--- src/rtl/arith_engine.sv ---
// arith_engine: unsigned add/sub (1 cycle), shift-add mul and restoring div (WIDTH cycles) with valid/ready.
// Divider is built only when ARITH_ENGINE_DIV_EN is defined; otherwise op 11 returns error.
module arith_engine #(
  parameter int WIDTH = 14
) (
  input  logic             clk,
  input  logic             rst,
  input  logic             in_valid,
  output logic             in_ready,
  input  logic [1:0]       op,
  input  logic [WIDTH-1:0] operand_a,
  input  logic [WIDTH-1:0] operand_b,
  output logic             out_valid,
  input  logic             out_ready,
  output logic [WIDTH-1:0] result,
  output logic [WIDTH-1:0] remainder,
  output logic             overflow,
  output logic             error
);
  localparam int CW = $clog2(WIDTH + 1);
  typedef enum logic [1:0] {IDLE, CALC, DONE} state_t;
  state_t state;
  logic [CW-1:0] cnt;
  logic [WIDTH-1:0] a_r;
  logic [2*WIDTH-1:0] p, p_next;
  logic [WIDTH:0] sum, mac;
  logic is_div;
  assign sum = op[0] ? {1'b0, operand_a} - {1'b0, operand_b} : {1'b0, operand_a} + {1'b0, operand_b};
  // p holds {partial product high, remaining multiplier bits}; one bit retired per cycle
  assign mac = {1'b0, p[2*WIDTH-1:WIDTH]} + (p[0] ? {1'b0, a_r} : '0);
`ifdef ARITH_ENGINE_DIV_EN
  logic [WIDTH-1:0] b_r;
  logic [WIDTH:0] trial;
  logic ge;
  // for division p holds {partial remainder, dividend/quotient}; remainder < b keeps trial within WIDTH+1 bits
  assign trial = p[2*WIDTH-1:WIDTH-1] - {1'b0, b_r};
  assign ge = !trial[WIDTH];
  assign p_next = is_div ? {ge ? trial[WIDTH-1:0] : p[2*WIDTH-2:WIDTH-1], p[WIDTH-2:0], ge}
                         : {mac, p[WIDTH-1:1]};
`else
  assign is_div = 1'b0;
  assign p_next = {mac, p[WIDTH-1:1]};
`endif
  always_ff @(posedge clk) begin
    if (rst) begin
      state <= IDLE;
      in_ready <= 1'b1;
      out_valid <= 1'b0;
      result <= '0;
      remainder <= '0;
      overflow <= 1'b0;
      error <= 1'b0;
      cnt <= '0;
      p <= '0;
      a_r <= '0;
`ifdef ARITH_ENGINE_DIV_EN
      b_r <= '0;
      is_div <= 1'b0;
`endif
    end else begin
      case (state)
        IDLE: if (in_valid) begin
          in_ready <= 1'b0;
          overflow <= 1'b0;
          error <= 1'b0;
          remainder <= '0;
          a_r <= operand_a;
          cnt <= CW'(WIDTH);
`ifdef ARITH_ENGINE_DIV_EN
          b_r <= operand_b;
          is_div <= op[0];
`endif
          if (!op[1]) begin
            result <= sum[WIDTH-1:0];
            overflow <= sum[WIDTH];
            out_valid <= 1'b1;
            state <= DONE;
          end else if (!op[0]) begin
            p <= {{WIDTH{1'b0}}, operand_b};
            state <= CALC;
          end else begin
`ifdef ARITH_ENGINE_DIV_EN
            if (operand_b == '0) begin
              result <= '1;
              remainder <= operand_a;
              error <= 1'b1;
              out_valid <= 1'b1;
              state <= DONE;
            end else begin
              p <= {{WIDTH{1'b0}}, operand_a};
              state <= CALC;
            end
`else
            result <= '0;
            error <= 1'b1;
            out_valid <= 1'b1;
            state <= DONE;
`endif
          end
        end
        CALC: begin
          p <= p_next;
          cnt <= cnt - 1'b1;
          if (cnt == CW'(1)) begin
            result <= p_next[WIDTH-1:0];
            remainder <= is_div ? p_next[2*WIDTH-1:WIDTH] : '0;
            overflow <= !is_div && |p_next[2*WIDTH-1:WIDTH];
            out_valid <= 1'b1;
            state <= DONE;
          end
        end
        DONE: if (out_ready) begin
          out_valid <= 1'b0;
          in_ready <= 1'b1;
          state <= IDLE;
        end
        default: state <= IDLE;
      endcase
    end
  end
endmodule
--- config.mk ---
export PLATFORM = ihp-sg13g2
export DESIGN_NAME = arith_engine
export DESIGN_NICKNAME = d
export VERILOG_FILES = /design/src/rtl/arith_engine.sv
export SDC_FILE = /design/constraint.sdc
export NUM_CORES = 1
export LEC_CHECK = 0
export BUFFER_PORTS_ARGS = -buffer_cell sg13g2_buf_2
export CORE_MARGIN = 22
export CORE_UTILIZATION = 29
export DETAILED_ROUTE_END_ITERATION = 16
export GPL_ROUTABILITY_DRIVEN = 0
export SETUP_SLACK_MARGIN = 0.2
export SYNTH_ARGS = -nofsm -noshare
export SYNTH_HDL_FRONTEND = slang
export SYNTH_SLANG_ARGS = --single-unit
--- constraint.sdc ---
create_clock -name clk -period 7.25 [get_ports clk]
set_clock_uncertainty 0.05 [all_clocks]
set_input_delay 1.0875 -clock clk [delete_from_list [all_inputs] [get_ports clk]]
set_output_delay 1.0875 -clock clk [all_outputs]
set_load 0.005 [all_outputs]
==> summary.md <==
| Metric | Value |
|---|---|
| Status | complete, but fails checks |
| Failing checks | fanout limit |
| Largest net degree at the start of global routing | 17 |
| Tcrit/Tclk final | 48.1% |
| Antenna violations before repair | 0 |
| CTS tree | built |
| Most frequent cells in the layout | 107 x nand2_1, 107 x a21oi_1, 84 x nor2_1, 66 x dfrbpq_1, 66 x tiehi |
| Final Non-Filler Cells | 918 |
| Data arrival, critical path | 3600 ps |
| IR drop worst, VDD | 2.31 mV |
| Comb pwr share | 13.5% |
| Final setup margin | 3770 ps |
| Drt first pass iters | 5 |
| Die extent in x | 229 µm |
| Vias per cell | 6.08 |
| Root Driver | buf_8 |
| # diodes | 0 |
| Starting density of the core | 29.7% |
| Largest family of logic cells by synthesized area | simple AND/OR/NAND/NOR gates |
| Power Internal | 0.915 mW |
| Post-DP Area | 10,700 µm² |
| Ys Warns | 1 |
| CTS Buf Count | 17 |
| Clock sinks | 66 |
| Post-detail-place hpwl | 17,700 µm |
| Worst Path Buf+Inv | 2 |
| PwrDens | 102 nW/µm² |
| Clk network pwr share | 41.0% |
| XOR/XNOR share of the synthesized area | 7.88% |
| Core Area | 33,500 µm² |
| Place WS | about 3500 ps |
| Vias in the first global route | approximately 5,300 |
| Synth Area per Inst | ~13 µm² |
| Fmax | 0.287 GHz |
| NumNets Final | 940 |
| All-Layer GR Usage | between 5 and 6% |
| CP Cell Sequence | buf_2, buf_1, or3_1, a221oi_1, a21oi_1, a221oi_1, nand3_1, and3_1, a21oi_2, a21oi_2, o21ai_1, nor4_1, or4_1, o21ai_1 |
| Clk slew on worst S/H paths | 30 ps |
| Pleak | 1410 nW |
| Post-synthesis mux area share | 1.09% |
| Synthesized flop and latch total | 66 |
| Multi-input logic area | 5800 µm² |
| Crit-path slowest cell | a221oi_1 |
| Hold Buf Count CTS | 0 |
| Post-CTS Setup Inserts | 0 |
| Crit end category | flip-flop |
| Die ar. | 52,500 µm² |
| Max-fanout violation count | 1 |
| # DRC | 0 |
| Finished Cell Area | 11,500 µm² |
| DR WL/cell | 24.2 µm |
| Routed vias | roughly 5,600 |
| WL final | about 22,000 µm |
| Top delay family on crit path | compound AO/OA/AOI/OAI gates |
| Compound-gate portion of the synthesized area | 22.7% |
| Sequential power share | a little under half |
| Fraction of the yosys area taken by sequential cells | 32.5% |
| CP Data Required Time | 7370 ps |
| Clk Latency, worst-skew pair | 290 ps |
| HP Class | flip-flop to flip-flop |
| Max-slew headroom | 80.0% |
| Kind of critical path | input port to flip-flop |
| First-pass GRT wire length | 34,900 µm |
| CTS max path bufs | 2 |
| Cell Count Post-Placement | 887 |
| Worst-path fanout max | 7 |
| # setup viols final | 0 |
| Reg area | 3230 µm² |
| Filler Cells Inserted | 2,285 |
| Ports | 66 |
| Worst-Margin Slew | 503 ps |
| Final Hold Vio Count | 0 |
| RSZ-0062 raised after global routing | false |
| Cells after synthesis | slightly below 800 |
| Final Slew Violations | 0 |
| Number of H-tree levels | 4 |
| Area Overhead vs Synth | 15.4% |
| Netlist cell types | 36 |
| Mapped Area | approximately 10000 µm² |
| Share of layout cells above drive strength 1 | 8.17% |
| Max Cap Viol | 0 |
| Setup TNS | 0 ps |
| Min Tclk post-route | 3480 ps |
| CP peak stage delay | 440 ps |
| Die H | around 230 µm |
| Row cnt | 48 |
| Psw | 0.256 mW |
| CTS resizes | 0 |
| Critical Path Source Type | input port |
| Post-synthesis simple-gate area fraction | 26.6% |
| Global route overflow | 0 |
| Antenna-violating nets left | 0 |
| I/O Buffers | 51 |
| Initial DRC Count | around 360 |
| Switch share | 21.8% |
| # Taps | 0 |
[flip-flops by register name, summed over array words and instances, names as in the netlist, 2 cells and up]
signal / count
a_r: 14
cnt: 4
p: 28
result: 14
state: 2
[cell usage after synthesis]
master | instances | area [µm²]
a21oi_1 | 107 | 971
or4_1 | 3 | 43.5
nor2b_1 | 9 | 81.6
nand2b_1 | 14 | 127
nor4_1 | 8 | 87.1
and4_1 | 1 | 14.5
nor3_2 | 2 | 32.7
a22oi_1 | 25 | 271
o21ai_1 | 65 | 590
a221oi_1 | 21 | 305
buf_16 | 1 | 45.4
nor4_2 | 2 | 43.5
or3_2 | 1 | 14.5
mux2_1 | 6 | 109
xnor2_1 | 41 | 595
xor2_1 | 13 | 189
a21o_1 | 7 | 88.9
nand2_1 | 107 | 777
or2_1 | 7 | 63.5
nor3_1 | 25 | 227
tiehi | 1 | 7.26
and3_1 | 6 | 76.2
or3_1 | 5 | 63.5
and2_1 | 14 | 127
nor2_1 | 84 | 610
a21oi_2 | 2 | 29.0
inv_1 | 36 | 196
buf_2 | 3 | 27.2
buf_4 | 6 | 87.1
tielo | 1 | 7.26
buf_1 | 69 | 501
nand3b_1 | 5 | 63.5
nand3_1 | 16 | 145
dfrbpq_1 | 66 | 3230
nand4_1 | 5 | 54.4
buf_8 | 2 | 47.2
[power by group through the flow]
stage	Clock (mW)	Sequential, mW	Combinational (mW)
after floorplan	0	0.533	0.115
after global placement	0	0.537	0.155
after detailed placement	0	0.537	0.156
after CTS	0.487	0.533	0.158
after global routing	0.505	0.535	0.178
final	0.480	0.533	0.159
[per-stage QoR]
stage | power, mW | util (%) | hold slack, ps
after CTS | 1.18 | 34.2 | 247
after global placement | 0.693 | 31.8 | 243
after detailed placement | 0.694 | 31.8 | 238
after global routing | 1.22 | 34.2 | 271
final | 1.17 | 34.2 | 240
after floorplan | 0.648 | - | 228
[per-layer routing]
metal	GRT usage (%)	vias to the layer above	wire length [µm]	part of all wire, %
Metal5	0	-	31	0.14
Metal4	0.127	5	720	3.2
Metal3	7.97	150	8680	39
Metal2	15.7	2535	12800	58
Metal1	-	2894	-	-
[logic make-up after synthesis]
logic type | after synthesis
buffers and inverters | 117
DFF | 66
and+or+nand+nor | 314
other | 2
xor gates and xnor gates | 54
AOI/OAI and AO/OA | 227
muxes | 6
[worst paths after layout]
check,from,endpoint,slack [ps],depth (start not counted)
setup reg to reg,p[15],overflow,4820,12
setup / recovery,operand_b[1],overflow,3770,14
hold reg to reg,error,error,240,2
hold / removal,error,error,240,2
[worst min-delay path, stage by stage, from the launching register on]
cell and delay [ps]:
dfrbpq_1 180, nand2_1 30, a21oi_1 50
[layout make-up]
type	count	share of cell area, %
multi-input combinational	601	50.5
sequential	66	28.2
timing repair buffer	104	7.38
clock buffer	17	6.53
tie	80	5.06
inverter	36	1.71
clock inverter	14	0.664
(Power assumes the default switching activity.)
